==> config.mk <==
export PLATFORM = ihp-sg13g2
export DESIGN_NAME = cipher_regbank_flat
export DESIGN_NICKNAME = d
export VERILOG_FILES = /design/src/rtl/cipher_regbank_pkg.sv /design/src/rtl/cipher_regbank_if.sv /design/src/rtl/cipher_run_ctrl.sv /design/src/rtl/cipher_regbank.sv /design/src/flat_wrapper.sv
export SDC_FILE = /design/constraint.sdc
export NUM_CORES = 1
export LEC_CHECK = 0
export ABC_AREA = 1
export BUFFER_PORTS_ARGS = -buffer_cell sg13g2_buf_2
export CORE_ASPECT_RATIO = 0.5
export CORE_MARGIN = 24
export CORE_UTILIZATION = 35
export CTS_BUF_LIST = sg13g2_buf_8
export DETAILED_ROUTE_END_ITERATION = 7
export PLACE_DENSITY = 0.52
export SLEW_MARGIN = 30
export SYNTH_ARGS = -nofsm -noshare
export SYNTH_HDL_FRONTEND = slang
export SYNTH_SLANG_ARGS = --single-unit
==> constraint.sdc <==
create_clock -name clk -period 3.9 [get_ports clk]
set_input_delay 0.78 -clock clk [delete_from_list [all_inputs] [get_ports clk]]
set_output_delay 0.78 -clock clk [all_outputs]
set_load 0.02 [all_outputs]
==> src/rtl/cipher_regbank_pkg.sv <==
// cipher_regbank_pkg
//   Shared types and constants for the cipher register bank: run-controller
//   state encoding, CTRL/STATUS bit positions, default register map and a
//   helper used by the map-overlap elaboration check.
package cipher_regbank_pkg;

  typedef enum logic [1:0] {
    ST_IDLE   = 2'd0,
    ST_LAUNCH = 2'd1,
    ST_WAIT   = 2'd2
  } run_state_t;

  // CTRL write bits
  localparam int CTRL_START = 0;
  localparam int CTRL_CHAIN = 1;
  localparam int CTRL_ABORT = 2;
  localparam int CTRL_CLR   = 3;

  // STATUS read bits
  localparam int STAT_BUSY = 0;
  localparam int STAT_DONE = 1;
  localparam int STAT_OVR  = 2;
  localparam int STAT_ABT  = 3;

  // Default register map
  localparam int DEF_PT_BASE   = 'h00;
  localparam int DEF_KEY_BASE  = 'h10;
  localparam int DEF_CT_BASE   = 'h20;
  localparam int DEF_CTRL_ADDR = 'h30;
  localparam int DEF_STAT_ADDR = 'h31;
  localparam int DEF_RUNS_ADDR = 'h32;

  // True when [a_base, a_base+a_len) and [b_base, b_base+b_len) share an address.
  function automatic bit ranges_overlap(input int a_base, input int a_len,
                                        input int b_base, input int b_len);
    return (a_base < b_base + b_len) && (b_base < a_base + a_len);
  endfunction

endpackage

==> src/rtl/cipher_regbank_if.sv <==
// cipher_regbank_if
//   Byte-wide register bus between uart_interface (master) and the register
//   bank (slave).
//   addr   register address
//   wdata  write data
//   write  one-cycle write strobe
//   rdata  read data, combinational from addr
interface cipher_regbank_if #(
  parameter int ADDR_W = 7
);
  logic [ADDR_W-1:0] addr;
  logic [7:0]        wdata;
  logic              write;
  logic [7:0]        rdata;

  modport master (output addr, output wdata, output write, input rdata);
  modport slave  (input addr, input wdata, input write, output rdata);
endinterface

==> src/rtl/cipher_run_ctrl.sv <==
// cipher_run_ctrl
//   Run sequencer for the cipher core: launches max(RUNS,1) encryptions per
//   START, tracks done/overrun/abort flags and produces the done pulse.
//   Ports
//     clk, n_reset      clock, async active-low reset
//     i_start_req       CTRL write with START set
//     i_abort_req       CTRL write with ABORT set
//     i_clr_req         CTRL write with CLR set
//     i_data_wr         write to a PT/KEY/RUNS register
//     i_runs            RUNS register
//     i_core_eoc        end of computation from the core
//     o_busy/done/ovr/abt  status flags
//     o_core_start      start pulse to the core
//     o_done_irq        pulse one cycle after the last run completes
//     o_start_accept    START accepted from IDLE (load feed register)
//     o_eoc_accept      core result accepted (latch CT, feed back in chain mode)
//
//   state    | meaning
//   ---------+--------------------------------------------------
//   ST_IDLE  | no run active; START accepted, eoc ignored
//   ST_LAUNCH| core_start high for this single cycle
//   ST_WAIT  | waiting for core_eoc of the current run
module cipher_run_ctrl
  import cipher_regbank_pkg::*;
(
  input  logic       clk,
  input  logic       n_reset,
  input  logic       i_start_req,
  input  logic       i_abort_req,
  input  logic       i_clr_req,
  input  logic       i_data_wr,
  input  logic [7:0] i_runs,
  input  logic       i_core_eoc,
  output logic       o_busy,
  output logic       o_done,
  output logic       o_ovr,
  output logic       o_abt,
  output logic       o_core_start,
  output logic       o_done_irq,
  output logic       o_start_accept,
  output logic       o_eoc_accept
);

  run_state_t r_state;
  run_state_t w_state_nxt;
  logic [7:0] r_cnt;
  logic       r_done;
  logic       r_ovr;
  logic       r_abt;
  logic       r_done_irq;
  logic       w_busy;
  logic       w_start_accept;
  logic       w_eoc_accept;
  logic       w_last_eoc;
  logic       w_core_start;

  always_ff @(posedge clk or negedge n_reset) begin
    if (!n_reset) r_state <= ST_IDLE;
    else          r_state <= w_state_nxt;
  end

  always_comb begin
    w_state_nxt = r_state;
    case (r_state)
      ST_IDLE:   if (i_start_req) w_state_nxt = ST_LAUNCH;
      ST_LAUNCH: w_state_nxt = i_abort_req ? ST_IDLE : ST_WAIT;
      ST_WAIT: begin
        if (i_abort_req)     w_state_nxt = ST_IDLE;
        else if (i_core_eoc) w_state_nxt = (r_cnt > 8'd1) ? ST_LAUNCH : ST_IDLE;
      end
      default:   w_state_nxt = ST_IDLE;
    endcase
  end

  always_comb begin
    w_busy         = 1'b1;
    w_core_start   = 1'b0;
    w_start_accept = 1'b0;
    w_eoc_accept   = 1'b0;
    case (r_state)
      ST_IDLE: begin
        w_busy         = 1'b0;
        w_start_accept = i_start_req;
      end
      ST_LAUNCH: w_core_start = 1'b1;
      // An abort in the same cycle as eoc discards the result.
      ST_WAIT:   w_eoc_accept = i_core_eoc & ~i_abort_req;
      default:   w_busy = 1'b0;
    endcase
  end

  assign w_last_eoc = w_eoc_accept && (r_cnt <= 8'd1);

  // CLR is applied before any set event of the same cycle, so a set wins.
  always_ff @(posedge clk or negedge n_reset) begin
    if (!n_reset) begin
      r_cnt      <= '0;
      r_done     <= 1'b0;
      r_ovr      <= 1'b0;
      r_abt      <= 1'b0;
      r_done_irq <= 1'b0;
    end else begin
      if (w_start_accept)    r_cnt <= (i_runs == 8'd0) ? 8'd1 : i_runs;
      else if (w_eoc_accept) r_cnt <= r_cnt - 8'd1;

      r_done_irq <= w_last_eoc;

      if (w_start_accept)  r_done <= 1'b0;
      else if (w_last_eoc) r_done <= 1'b1;
      else if (i_clr_req)  r_done <= 1'b0;

      if (w_busy && (i_start_req || i_data_wr)) r_ovr <= 1'b1;
      else if (i_clr_req)                       r_ovr <= 1'b0;

      if (w_busy && i_abort_req) r_abt <= 1'b1;
      else if (i_clr_req)        r_abt <= 1'b0;
    end
  end

  assign o_busy         = w_busy;
  assign o_done         = r_done;
  assign o_ovr          = r_ovr;
  assign o_abt          = r_abt;
  assign o_core_start   = w_core_start;
  assign o_done_irq     = r_done_irq;
  assign o_start_accept = w_start_accept;
  assign o_eoc_accept   = w_eoc_accept;

endmodule

==> src/rtl/cipher_regbank.sv <==
// cipher_regbank
//   Register bank and run controller between uart_interface and a block
//   cipher core with a start/eoc handshake. Holds plaintext, key, ciphertext,
//   CTRL/STATUS/RUNS registers; supports multi-run and chain mode.
//   Ports
//     clk, n_reset      clock, async active-low reset
//     bus (slave)       addr/wdata/write/rdata register bus
//     core_start        one-cycle start pulse to the core
//     core_plaintext    plaintext to the core, byte 0 in bits [7:0]
//     core_key          key to the core (live key register)
//     core_eoc          end of computation, one cycle
//     core_ciphertext   core result, valid with core_eoc
//     done_irq          one-cycle pulse when the last run completes
module cipher_regbank
  import cipher_regbank_pkg::*;
#(
  parameter int BLOCK_BYTES = 8,
  parameter int KEY_BYTES   = 12,
  parameter int ADDR_W      = 7,
  parameter int PT_BASE     = DEF_PT_BASE,
  parameter int KEY_BASE    = DEF_KEY_BASE,
  parameter int CT_BASE     = DEF_CT_BASE,
  parameter int CTRL_ADDR   = DEF_CTRL_ADDR,
  parameter int STAT_ADDR   = DEF_STAT_ADDR,
  parameter int RUNS_ADDR   = DEF_RUNS_ADDR
) (
  input  logic                     clk,
  input  logic                     n_reset,
  cipher_regbank_if.slave          bus,
  output logic                     core_start,
  output logic [8*BLOCK_BYTES-1:0] core_plaintext,
  output logic [8*KEY_BYTES-1:0]   core_key,
  input  logic                     core_eoc,
  input  logic [8*BLOCK_BYTES-1:0] core_ciphertext,
  output logic                     done_irq
);

  localparam bit MAP_BAD =
      (BLOCK_BYTES < 1) || (BLOCK_BYTES > 16) || (KEY_BYTES < 1) || (KEY_BYTES > 16) ||
      (PT_BASE + BLOCK_BYTES > 2**ADDR_W) || (KEY_BASE + KEY_BYTES > 2**ADDR_W) ||
      (CT_BASE + BLOCK_BYTES > 2**ADDR_W) ||
      ranges_overlap(PT_BASE, BLOCK_BYTES, KEY_BASE, KEY_BYTES) ||
      ranges_overlap(PT_BASE, BLOCK_BYTES, CT_BASE, BLOCK_BYTES) ||
      ranges_overlap(KEY_BASE, KEY_BYTES, CT_BASE, BLOCK_BYTES) ||
      ranges_overlap(PT_BASE, BLOCK_BYTES, CTRL_ADDR, 1) ||
      ranges_overlap(PT_BASE, BLOCK_BYTES, STAT_ADDR, 1) ||
      ranges_overlap(PT_BASE, BLOCK_BYTES, RUNS_ADDR, 1) ||
      ranges_overlap(KEY_BASE, KEY_BYTES, CTRL_ADDR, 1) ||
      ranges_overlap(KEY_BASE, KEY_BYTES, STAT_ADDR, 1) ||
      ranges_overlap(KEY_BASE, KEY_BYTES, RUNS_ADDR, 1) ||
      ranges_overlap(CT_BASE, BLOCK_BYTES, CTRL_ADDR, 1) ||
      ranges_overlap(CT_BASE, BLOCK_BYTES, STAT_ADDR, 1) ||
      ranges_overlap(CT_BASE, BLOCK_BYTES, RUNS_ADDR, 1) ||
      (CTRL_ADDR == STAT_ADDR) || (CTRL_ADDR == RUNS_ADDR) || (STAT_ADDR == RUNS_ADDR);

  if (MAP_BAD) begin : g_map_check
    $error("cipher_regbank: register map invalid (overlap, size or address width)");
  end

  logic [7:0]               r_pt  [BLOCK_BYTES];
  logic [7:0]               r_key [KEY_BYTES];
  logic [8*BLOCK_BYTES-1:0] r_ct;
  logic [8*BLOCK_BYTES-1:0] r_feed;
  logic [7:0]               r_runs;
  logic                     r_chain;

  logic [8*BLOCK_BYTES-1:0] w_pt_flat;
  logic [8*KEY_BYTES-1:0]   w_key_flat;
  logic [7:0]               w_rdata;
  logic                     w_pt_hit;
  logic                     w_key_hit;
  logic                     w_ctrl_hit;
  logic                     w_runs_hit;
  logic                     w_ctrl_wr;
  logic                     w_data_wr;
  logic                     w_busy;
  logic                     w_done;
  logic                     w_ovr;
  logic                     w_abt;
  logic                     w_start_accept;
  logic                     w_eoc_accept;

  assign w_ctrl_hit = (bus.addr == ADDR_W'(CTRL_ADDR));
  assign w_runs_hit = (bus.addr == ADDR_W'(RUNS_ADDR));
  assign w_ctrl_wr  = bus.write & w_ctrl_hit;
  assign w_data_wr  = bus.write & (w_pt_hit | w_key_hit | w_runs_hit);

  always_comb begin
    w_pt_hit  = 1'b0;
    w_key_hit = 1'b0;
    w_rdata   = '0;
    for (int i = 0; i < BLOCK_BYTES; i++) begin
      if (bus.addr == ADDR_W'(PT_BASE + i)) begin
        w_pt_hit = 1'b1;
        w_rdata  = r_pt[i];
      end
      if (bus.addr == ADDR_W'(CT_BASE + i)) w_rdata = r_ct[8*i +: 8];
    end
    for (int i = 0; i < KEY_BYTES; i++) begin
      if (bus.addr == ADDR_W'(KEY_BASE + i)) begin
        w_key_hit = 1'b1;
        w_rdata   = r_key[i];
      end
    end
    if (w_ctrl_hit) w_rdata = {6'b0, r_chain, 1'b0};
    if (bus.addr == ADDR_W'(STAT_ADDR)) w_rdata = {4'b0, w_abt, w_ovr, w_done, w_busy};
    if (w_runs_hit) w_rdata = r_runs;
  end

  assign bus.rdata = w_rdata;

  always_comb begin
    w_pt_flat = '0;
    for (int i = 0; i < BLOCK_BYTES; i++) w_pt_flat[8*i +: 8] = r_pt[i];
  end

  always_comb begin
    w_key_flat = '0;
    for (int i = 0; i < KEY_BYTES; i++) w_key_flat[8*i +: 8] = r_key[i];
  end

  // Configuration writes land only while idle; the run controller flags the
  // dropped ones as overruns.
  always_ff @(posedge clk or negedge n_reset) begin
    if (!n_reset) begin
      for (int i = 0; i < BLOCK_BYTES; i++) r_pt[i] <= '0;
      for (int i = 0; i < KEY_BYTES; i++)   r_key[i] <= '0;
      r_ct    <= '0;
      r_feed  <= '0;
      r_runs  <= '0;
      r_chain <= 1'b0;
    end else begin
      if (bus.write && !w_busy) begin
        for (int i = 0; i < BLOCK_BYTES; i++)
          if (bus.addr == ADDR_W'(PT_BASE + i)) r_pt[i] <= bus.wdata;
        for (int i = 0; i < KEY_BYTES; i++)
          if (bus.addr == ADDR_W'(KEY_BASE + i)) r_key[i] <= bus.wdata;
        if (w_runs_hit) r_runs  <= bus.wdata;
        if (w_ctrl_hit) r_chain <= bus.wdata[CTRL_CHAIN];
      end
      if (w_start_accept)                r_feed <= w_pt_flat;
      else if (w_eoc_accept && r_chain)  r_feed <= core_ciphertext;
      if (w_eoc_accept) r_ct <= core_ciphertext;
    end
  end

  cipher_run_ctrl u_run_ctrl (
    .clk            (clk),
    .n_reset        (n_reset),
    .i_start_req    (w_ctrl_wr & bus.wdata[CTRL_START]),
    .i_abort_req    (w_ctrl_wr & bus.wdata[CTRL_ABORT]),
    .i_clr_req      (w_ctrl_wr & bus.wdata[CTRL_CLR]),
    .i_data_wr      (w_data_wr),
    .i_runs         (r_runs),
    .i_core_eoc     (core_eoc),
    .o_busy         (w_busy),
    .o_done         (w_done),
    .o_ovr          (w_ovr),
    .o_abt          (w_abt),
    .o_core_start   (core_start),
    .o_done_irq     (done_irq),
    .o_start_accept (w_start_accept),
    .o_eoc_accept   (w_eoc_accept)
  );

  assign core_plaintext = r_feed;
  assign core_key       = w_key_flat;

endmodule

==> src/flat_wrapper.sv <==
// flat-port wrapper written by rule: the top's interface ports become plain ports
module cipher_regbank_flat import cipher_regbank_pkg::*;
#(
  parameter int BLOCK_BYTES = 8,
  parameter int KEY_BYTES   = 12,
  parameter int ADDR_W      = 7,
  parameter int PT_BASE     = DEF_PT_BASE,
  parameter int KEY_BASE    = DEF_KEY_BASE,
  parameter int CT_BASE     = DEF_CT_BASE,
  parameter int CTRL_ADDR   = DEF_CTRL_ADDR,
  parameter int STAT_ADDR   = DEF_STAT_ADDR,
  parameter int RUNS_ADDR   = DEF_RUNS_ADDR
)
  (clk, n_reset, core_start, core_plaintext, core_key, core_eoc, core_ciphertext, done_irq, bus_addr, bus_wdata, bus_write, bus_rdata);
  cipher_regbank_if #(.ADDR_W(ADDR_W)) bus_i ();
  input  logic clk;
  input  logic n_reset;
  output logic core_start;
  output logic [8*BLOCK_BYTES-1:0] core_plaintext;
  output logic [8*KEY_BYTES-1:0] core_key;
  input  logic core_eoc;
  input  logic [8*BLOCK_BYTES-1:0] core_ciphertext;
  output logic done_irq;
  input wire logic [$bits(bus_i.addr)-1:0] bus_addr;
  input wire logic [$bits(bus_i.wdata)-1:0] bus_wdata;
  input wire logic [$bits(bus_i.write)-1:0] bus_write;
  output wire logic [$bits(bus_i.rdata)-1:0] bus_rdata;
  assign bus_i.addr = bus_addr;
  assign bus_i.wdata = bus_wdata;
  assign bus_i.write = bus_write;
  assign bus_rdata = bus_i.rdata;
  cipher_regbank #(.BLOCK_BYTES(BLOCK_BYTES), .KEY_BYTES(KEY_BYTES), .ADDR_W(ADDR_W), .PT_BASE(PT_BASE), .KEY_BASE(KEY_BASE), .CT_BASE(CT_BASE), .CTRL_ADDR(CTRL_ADDR), .STAT_ADDR(STAT_ADDR), .RUNS_ADDR(RUNS_ADDR)) u_core (.clk(clk), .n_reset(n_reset), .bus(bus_i), .core_start(core_start), .core_plaintext(core_plaintext), .core_key(core_key), .core_eoc(core_eoc), .core_ciphertext(core_ciphertext), .done_irq(done_irq));
endmodule
==> results.json, run 1 <==
{
  "fp.coreArea_um2": 75880,
  "cts_resized": 0,
  "wirelength_um": 84270,
  "ys_ff_latch": 311,
  "dp_hpwl_um": 69840,
  "clock_path_buffers": 3,
  "avgSynthCellArea_um2": 15.81,
  "crit_path_start_kind": "primary input",
  "setup_viol": 0,
  "htree_levels": 3,
  "cts_hold_buffers": 0,
  "grt_pass1_wl_um": 117500,
  "fin_crit_sh_pct": 84.63,
  "synth_top_area_share_pct": 56.09,
  "fin_crit_ns": 3.301,
  "wl_metal4_um": 3189,
  "postCtsSetupRepairBufs": 0,
  "die_area_um2": 108300,
  "timing.rr.end": "u_core.core_plaintext[43]$_DFFE_PN0P_",
  "io_buffers": 252,
  "multi_input_area_um2": 10240,
  "report.power.total_uw": 9389,
  "slew_headroom_pct": 57.13,
  "drive_above_1_share_pct": 18.44,
  "metal3RoutedLength_um": 38930,
  "row_count": 51,
  "clkTransAtPathRegs_ns": 0.03,
  "avgViaCountPerCell": 6.326,
  "ys.flop_type": "dfrbpq_1",
  "synth.distinct_cells": 29,
  "min_path_cells": 2,
  "drtAntennaViolNets": 0,
  "fin_nets": 2198,
  "required_ns": 3.12,
  "cap_violations": 0,
  "reg2reg_slack_ns": 1.51,
  "io_pins": 253,
  "nFillCells": 4871,
  "grt_antenna_before_repair": 0,
  "dieWidth_um": 442.0,
  "vias": 13380,
  "grt_max_degree": 9,
  "die-height_um": 245.0,
  "skew_ns": 0.005937,
  "post_drt_wl_per_cell_um": 39.84,
  "ir_drop_uv": 9557,
  "drv_fanout": 0,
  "track_usage_pct": 9.847,
  "grt-ovfl-total": 0,
  "syn_inst": 1718,
  "area_growth_pct": 14.10,
  "antennaDiodeCount": 0,
  "syn_nets": 1801,
  "power_density_nw_per_um2": 303.0,
  "rsz0062_at_grt": "false",
  "ys_warn_count": 1,
  "worstSetupStartpoint": "bus_addr[5]",
  "synth_area_um2": 27160,
  "wl_metal2_um": 41720,
  "first_global_vias": 13379,
  "postPlaceCellArea_um2": 29830,
  "max_freq_mhz": 303.0,
  "ff_latch_area_um2": 15240,
  "outcome": "complete, no violations",
  "arrival_ns": 2.52,
  "drt_iter0_markers": 753,
  "firstDrtPassIters": 5,
  "tns_ns": 0,
  "cts_buffers": 48,
  "cp-endpoint": "bus_rdata[6]",
  "stdcell_area_um2": 30990,
  "crit-reg2reg-launch": "u_core.u_run_ctrl.r_state[0]$_DFFE_PN0P_",
  "root_buffer": "buf_8",
  "hold_path_class": "flip-flop to flip-flop",
  "synth_top_area_cell": "dfrbpq_1",
  "end_kind": "primary output",
  "finalHoldViolations": 0,
  "drv_slew": 0,
  "cts_tree": "built",
  "route.detailed.drc": 0,
  "worstSkewPairLatency_ns": 0.31,
  "initial_core_util_pct": 35.80,
  "ys_seq_area_share_pct": 56.09,
  "clkSinkCount": 311,
  "taps": 0,
  "worstSetupPathType": "primary input to primary output",
  "crit_fanout": 8,
  "r2r_cells": 10,
  "place_congestion": 0.5760,
  "total_leakage_power_uw": 2.925,
  "synth_area_leaders": "dfrbpq_1, nand2_1, o21ai_1",
  "tightestPinTransition_ns": 1.075
}
[layout by cell type (no fill, tap or decap), drive strengths merged]
| cell type | netlist | routed |
|---|---|---|
| nand3 | 23 | 23 |
| a21oi | 70 | 70 |
| nor2 | 121 | 121 |
| nor3 | 22 | 22 |
| o21ai | 303 | 303 |
| nor4 | 20 | 20 |
| nand2b | 3 | 3 |
| buf | 97 | 493 |
| dfrbpq | 311 | 311 |
| and2 | 2 | 2 |
| a22oi | 32 | 32 |
| a221oi | 4 | 4 |
| nor2b | 81 | 81 |
| inv | 120 | 121 |
| nand2 | 484 | 484 |
| nand4 | 11 | 11 |
| and4 | 6 | 6 |
| and3 | 2 | 2 |
| nand3b | 2 | 2 |
| a21o | 2 | 2 |
| xnor2 | 2 | 2 |
[worst max-delay path, cell delays in order]
cell and delay, ns:
buf_2 0.07, inv_1 0.07, nand3_1 0.31, nor2_1 0.49
inv_1 0.15, nor2b_1 0.15, nor4_1 0.11, nand2_1 0.07
nor2_1 0.09, nand2_1 0.11, buf_2 0.13
[where the power goes]
| part | internal, uW | switching, uW |
|---|---|---|
| Combinational | 662 | 895 |
| Sequential | 5520 | 545 |
| Clock | 928 | 838 |
| Total | 7110 | 2280 |
[per-stage QoR]
| step | utilization (%) | instances | worst slack (ns) | hold WS [ns] |
|---|---|---|---|---|
| floorplan | - | 1718 | 1.453 | 0.2658 |
| global placement | 39.31 | 2065 | 0.6281 | 0.2840 |
| detailed placement | 39.31 | 2065 | 0.6273 | 0.2836 |
| CTS | 40.84 | 2115 | 0.6569 | 0.2946 |
| global route | 40.84 | 2115 | 0.5063 | 0.3025 |
| finish | 40.84 | 2115 | 0.5993 | 0.2961 |
[layout make-up]
cell class	instances	area share, %
clock buffers	49	3.729
flip-flops and latches	311	49.16
repair buffers	444	11.91
multi-input cells	1190	33.04
inverters	120	2.131
clock inverters	1	0.01756
[worst min-delay path by stage]
stage                            endpoint  slack (ns)                       start
2_1_floorplan  u_core.r_ct[0]$_DFFE_PN0P_        0.27  u_core.r_ct[0]$_DFFE_PN0P_
3_3_place_gp   u_core.r_ct[0]$_DFFE_PN0P_        0.28  u_core.r_ct[0]$_DFFE_PN0P_
3_5_place_dp   u_core.r_ct[0]$_DFFE_PN0P_        0.28  u_core.r_ct[0]$_DFFE_PN0P_
4_1_cts        u_core.r_ct[0]$_DFFE_PN0P_        0.29  u_core.r_ct[0]$_DFFE_PN0P_
5_1_grt        u_core.r_ct[0]$_DFFE_PN0P_        0.30  u_core.r_ct[0]$_DFFE_PN0P_
6_report       u_core.r_ct[0]$_DFFE_PN0P_        0.30  u_core.r_ct[0]$_DFFE_PN0P_
[registers in the layout, summed over array words and instances, names as in the netlist, 2 cells and up]
| signal | count |
|---|---|
| u_core.r_pt | 64 |
| u_core.u_run_ctrl.r_state | 2 |
| u_core.core_key | 96 |
| u_core.r_ct | 64 |
| u_core.u_run_ctrl.r_cnt | 8 |
| u_core.core_plaintext | 64 |
| u_core.r_runs | 8 |
[cells by family after synthesis]
logic type             synth area share, %
AND/OR/NAND/NOR                      23.15
XOR/XNOR                            0.1069
AO/OA/AOI/OAI                        14.45
buffers and inverters                6.206
flip-flops                           56.09
[Yosys cell counts (4+ instances only)]
| master | instances |
|---|---|
| and4_1 | 6 |
| buf_4 | 11 |
| nor3_1 | 19 |
| nand2_1 | 459 |
| nor2_1 | 88 |
| inv_1 | 116 |
| buf_1 | 33 |
| nand2_2 | 25 |
| inv_2 | 4 |
| o21ai_1 | 303 |
| nor4_1 | 20 |
| a21oi_1 | 50 |
| dfrbpq_1 | 311 |
| a21oi_2 | 20 |
| nor2b_1 | 81 |
| a221oi_1 | 4 |
| buf_8 | 10 |
| buf_2 | 43 |
| nor2_2 | 33 |
| nand4_1 | 11 |
| nand3_1 | 23 |
| a22oi_1 | 32 |
[layer usage]
layer   part of all wire (%)  GRT usage, %
Metal2                    50         23.07
Metal3                    46         16.65
Metal4                   3.8        0.1305
Metal5                  0.51        0.1213
Power figures use the tool's default switching activity.
==> run 2, diff against run 1 <==
- ABC_AREA: 1 -> 0
- PLACE_DENSITY: 0.52 -> 0.54
- clock period: 3.9 -> 2.8 ns (I/O delays scaled with it)
==> results.json, run 2 <==
{
  "outcome": "complete, no violations",
  "min-delay-start": "u_core.u_run_ctrl.o_abt$_DFFE_PN0P_",
  "largest_reg_flops": 96,
  "skew_ns": 0.02484,
  "wirelength_um": 85370,
  "synth.most_common_cell": "dfrbpq_1",
  "tightestPinTransition_ns": 0.8169,
  "cap_violations": 0,
  "min_path_cells": 2,
  "pwr-share-comb_pct": 12.7,
  "setup_viol": 0,
  "dieWidth_um": 451.7,
  "drive_above_1_share_pct": 26.37,
  "switching_share_pct": 20.64,
  "tns_ns": 0,
  "cts_buffers": 48,
  "htree_levels": 3,
  "end_kind": "primary output",
  "final_common_cell": "dfrbpq_1",
  "finalHoldViolations": 0,
  "grt_max_degree": 9,
  "io_pins": 253,
  "synth.distinct_cells": 33,
  "synth_top_area_share_pct": 53.43,
  "track_usage_pct": 9.602,
  "rsz0062_at_grt": "false",
  "die_area_um2": 112800,
  "p_int_uw": 8938,
  "post_drt_wl_per_cell_um": 47.80,
  "drv_slew": 0,
  "hold_path_class": "flip-flop to flip-flop",
  "power_density_nw_per_um2": 348.1,
  "firstDrtPassIters": 4,
  "row_count": 52,
  "first_global_vias": 13164,
  "place_inst": 1736,
  "drt_iter0_markers": 807,
  "worstSetupStartpoint": "bus_addr[1]",
  "area_growth_pct": 13.49,
  "stdcell_area_um2": 32360,
  "stdcell_count": 1786,
  "drtAntennaViolNets": 0,
  "reg2reg_slack_ns": 0.85,
  "die-height_um": 249.8,
  "arrival_ns": 2.16,
  "postPlaceCellArea_um2": 31190,
  "route.detailed.drc": 0,
  "clkSinkCount": 311,
  "dp_hpwl_um": 70840,
  "ys_ff_latch": 311,
  "fin_crit_ns": 2.720,
  "synth_xor_area_share_pct": 0,
  "place_congestion": 0.5775,
  "grt_antenna_before_repair": 0,
  "required_ns": 2.24,
  "ys_warn_count": 1,
  "taps": 0,
  "r2r_cells": 6,
  "io_buffers": 252,
  "antennaDiodeCount": 0,
  "grt_pass1_wl_um": 118600,
  "fin_crit_sh_pct": 97.15,
  "initial_core_util_pct": 35.98,
  "syn_nets": 1476,
  "crit-reg2reg-launch": "u_core.u_run_ctrl.r_state[1]$_DFFE_PN0P_",
  "grt-ovfl-total": 0,
  "root_buffer": "buf_8",
  "clkTransAtPathRegs_ns": 0.03,
  "mostFrequentLayoutCells": "dfrbpq_1, mux2_1, buf_2",
  "vias": 12404,
  "ys_seq_area_share_pct": 53.43,
  "clock_path_buffers": 3,
  "slew_headroom_pct": 67.42,
  "fin_nets": 1869,
  "synth_area_um2": 28520,
  "crit_path_start_kind": "primary input",
  "ys.flop_type": "dfrbpq_1",
  "synth_compound_area_share_pct": 9.651,
  "crit_fanout": 8,
  "netlist_top_cells_count": "dfrbpq_1, mux2_1, a21oi_1",
  "seqPwrFrac_pct": 65.6,
  "avgViaCountPerCell": 6.945,
  "total_leakage_power_uw": 3.121,
  "final_core_util_pct": 40.84,
  "clock_power_share_pct": 21.7,
  "holdPathEnd": "u_core.u_run_ctrl.o_abt$_DFFE_PN0P_",
  "avgSynthCellArea_um2": 20.47,
  "synth_top_area_cell": "dfrbpq_1",
  "synthMuxAreaShare_pct": 17.84,
  "synth_area_leaders": "dfrbpq_1, mux2_1, a21oi_2",
  "max_freq_mhz": 367.6,
  "drv_fanout": 0,
  "timing.rr.end": "u_core.core_key[9]$_DFFE_PN0P_",
  "synth-simple-area-share_pct": 13.28,
  "nFillCells": 4804,
  "cts_tree": "built",
  "fp.coreArea_um2": 79250,
  "worstSetupPathType": "primary input to primary output",
  "cts_hold_buffers": 0,
  "synth_comb_area_leader": "multiplexers",
  "worstSkewPairLatency_ns": 0.32,
  "ir_drop_uv": 4510,
  "syn_inst": 1393,
  "p_sw_uw": 2325
}
[run 2: cell count changes after synthesis, sizes merged, moves of 6 or more]
cell	delta
nand2b	+11
nand2	-446
nand3b	+7
o21ai	-274
a21oi	+75
a22oi	+31
and2	+76
inv	-109
nand3	+50
buf	+38
nor2b	-72
and4	-6
mux2	+274
[run 2: worst max-delay path, stage by stage]
cell and delay (ns):
buf_2 0.11, buf_1 0.14, buf_4 0.17, mux2_1 0.20, a221oi_1 0.27, nor4_1 0.15, nor4_2 0.19, nand3_1 0.21
buf_2 0.16
[run 2: kinds of logic (layout without fill, tap and decap cells)]
family / count (synthesis) / count (layout)
and+or+nand+nor: 412 / 412
buffers and inverters: 146 / 539
muxes: 277 / 277
AOI/OAI and AO/OA: 247 / 247
DFF: 311 / 311
[run 2: final cells by class]
class / instances / area (um2) / area share [%]
Timing Repair Buffer: 478 / 4269 / 13.19
Inverter: 11 / 59.88 / 0.1850
Clock inverter: 1 / 5.443 / 0.01682
Multi-Input combinational cell: 936 / 11640 / 35.96
Clock buffer: 49 / 1156 / 3.571
Sequential cell: 311 / 15240 / 47.08
[run 2: power groups by stage]
stage | clock network [uW] | registers (uW) | logic (uW)
after global routing | 2610 | 7450 | 1550
after CTS | 2440 | 7390 | 1440
after detailed placement | 0 | 7450 | 1430
final | 2440 | 7390 | 1430
after global placement | 0 | 7460 | 1410
after floorplan | 0 | 7360 | 748
[run 2: timing repair]
| item | in CTS | in global routing |
|---|---|---|
| endpoints found under the setup margin | 0 | 1 |
| resized for setup | 0 | 2 |
| setup buffers | 0 | 0 |
| endpoints found under the hold margin | 0 | 0 |
[run 2: worst max-delay path by stage]
stage / end / slack [ns]
after floorplan: bus_rdata[1] / 0.64
after global placement: bus_rdata[2] / 0.07
after detailed placement: bus_rdata[2] / 0.12
after CTS: bus_rdata[2] / 0.11
after global routing: bus_rdata[2] / 0.07
final: bus_rdata[2] / 0.08
[run 2: per-layer routing]
layer,vias up,track usage [%],routed length (um)
Metal1,5990,-,-
Metal2,6026,22.08,42550
Metal3,354,16.51,39820
Metal4,34,0.2103,2453
Metal5,-,0.1293,552
[run 2: through the flow]
step,hold slack (ns),setup slack [ns],power (uW)
after floorplan,0.2634,0.6446,8105
after CTS,0.2918,0.1084,11270
after detailed placement,0.2818,0.1201,8882
after global placement,0.2807,0.07247,8868
final,0.2939,0.07975,11270
after global routing,0.3197,0.06756,11610
==> run 3, diff against run 2 <==
- REMOVE_ABC_BUFFERS: not set -> 1
==> results.json, run 3 (same netlist as run 2, synthesis figures left out) <==
{
  "outcome": "complete, no violations",
  "ir_drop_uv": 4005,
  "holdPathEnd": "u_core.u_run_ctrl.o_abt$_DFFE_PN0P_",
  "metal3RoutedLength_um": 36930,
  "route.detailed.drc": 0,
  "initial_core_util_pct": 35.98,
  "fin_nets": 1872,
  "end_kind": "primary output",
  "timing.rr.end": "u_core.r_pt[0]$_DFFE_PN0P_",
  "finalHoldViolations": 0,
  "crit-reg2reg-launch": "u_core.u_run_ctrl.r_state[1]$_DFFE_PN0P_",
  "clkSinkCount": 311,
  "root_buffer": "buf_8",
  "nFillCells": 4814,
  "clkTransAtPathRegs_ns": 0.03,
  "arrival_ns": 2.16,
  "track_usage_pct": 9.574,
  "dieWidth_um": 451.7,
  "required_ns": 2.24,
  "worstSetupPathType": "primary input to primary output",
  "grt_antenna_before_repair": 0,
  "worst_slack_ns": 0.08058,
  "fin_crit_ns": 2.719,
  "fin_hold_ws_ns": 0.3002,
  "place_inst": 1738,
  "cap_violations": 0,
  "grt_pass1_wl_um": 119000,
  "final_core_util_pct": 40.83,
  "fin_crit_sh_pct": 97.12,
  "min-delay-start": "u_core.u_run_ctrl.o_abt$_DFFE_PN0P_",
  "dp_hpwl_um": 69600,
  "largest_reg_flops": 96,
  "wl_metal2_um": 44590,
  "skew_ns": 0.01068,
  "drive_above_1_share_pct": 26.41,
  "power_density_nw_per_um2": 347.1,
  "drt_iter0_markers": 855,
  "vias": 12452,
  "taps": 0,
  "stdcell_count": 1791,
  "hold_path_class": "flip-flop to flip-flop",
  "min_path_cells": 2,
  "clock_path_buffers": 3,
  "cts_hold_buffers": 0,
  "area_growth_pct": 13.48,
  "place_congestion": 0.5886,
  "drtAntennaViolNets": 0,
  "wl_metal4_um": 2827,
  "io_buffers": 252,
  "cts_buffers": 49,
  "grt-ovfl-total": 0,
  "htree_levels": 3,
  "r2r_cells": 6,
  "grt_max_degree": 9,
  "crit_fanout": 7,
  "reg2reg_slack_ns": 0.91,
  "io_pins": 253,
  "die_area_um2": 112800,
  "fp.coreArea_um2": 79250,
  "drv_fanout": 0,
  "dpl_worst_slack_ns": -0.05393,
  "wirelength_um": 85150,
  "total_leakage_power_uw": 3.120,
  "row_count": 52,
  "drv_slew": 0,
  "firstDrtPassIters": 5,
  "tns_ns": 0,
  "final_common_cell": "dfrbpq_1",
  "first_global_vias": 13253,
  "avgViaCountPerCell": 6.953,
  "crit_path_start_kind": "primary input",
  "worstSkewPairLatency_ns": 0.32,
  "mostFrequentLayoutCells": "dfrbpq_1, buf_2, mux2_1",
  "slew_headroom_pct": 78.95,
  "die-height_um": 249.8,
  "multi_input_area_um2": 11630,
  "ff_latch_area_um2": 15240,
  "rsz0062_at_grt": "false",
  "post_drt_wl_per_cell_um": 47.55,
  "tightestPinTransition_ns": 0.5278,
  "setup_viol": 0,
  "antennaDiodeCount": 0,
  "max_freq_mhz": 367.7,
  "cts_tree": "built"
}
## run 3: repair_timing
| action | in CTS | in global routing |
|---|---|---|
| setup endpoints to repair | 1 | 3 |
| resized for setup | 1 | 2 |
| setup buffers | 0 | 0 |
| pin swaps | 0 | 1 |
## run 3: critical path, stage by stage
cell and delay, ns:
buf_2 0.08, buf_1 0.12, nor2_1 0.36, buf_1 0.30, nand2_1 0.22, nor3_1 0.18, nor3_1 0.11, nand4_1 0.10
buf_2 0.13
## run 3: worst max path at each step
stage	endpoint	slack, ns	from	cells after the start
floorplan	u_core.u_run_ctrl.r_cnt[2]$_DFFE_PN0P_	-0.74	bus_addr[6]	6
global placement	bus_rdata[0]	-0.06	bus_addr[0]	10
detailed placement	bus_rdata[0]	-0.05	bus_addr[0]	10
CTS	bus_rdata[0]	0.06	bus_addr[0]	10
global route	bus_rdata[6]	0.06	bus_addr[0]	8
finish	bus_rdata[0]	0.08	bus_addr[1]	9
## run 3: area by class of cell
type	count	area share [%]
sequential	311	47.08
clock buffer	49	3.571
multi-input combinational	936	35.93
timing repair buffer	480	13.11
inverter	11	0.2018
clock inverter	4	0.1065
## run 3: routing by layer
metal | vias to the layer above | share of wire [%] | GRT usage (%)
Metal1 | 5998 | - | -
Metal2 | 5966 | 52 | 23.30
Metal3 | 434 | 43 | 15.29
Metal4 | 54 | 3.3 | 0.2891
Metal5 | - | 0.95 | 0.2315
## run 3: power by group
group	total (uW)	switching (uW)	internal, uW
combinational	1420	755	669
clock	2460	1160	1300
sequential	7340	376	6970
## run 3: through the flow
stage | cell area, um2 | total power (uW)
finish | 32360 | 11230
global route | 32360 | 11580
CTS | 32360 | 11260
detailed placement | 31160 | 8831
global placement | 31160 | 8811
floorplan | 26920 | 8068
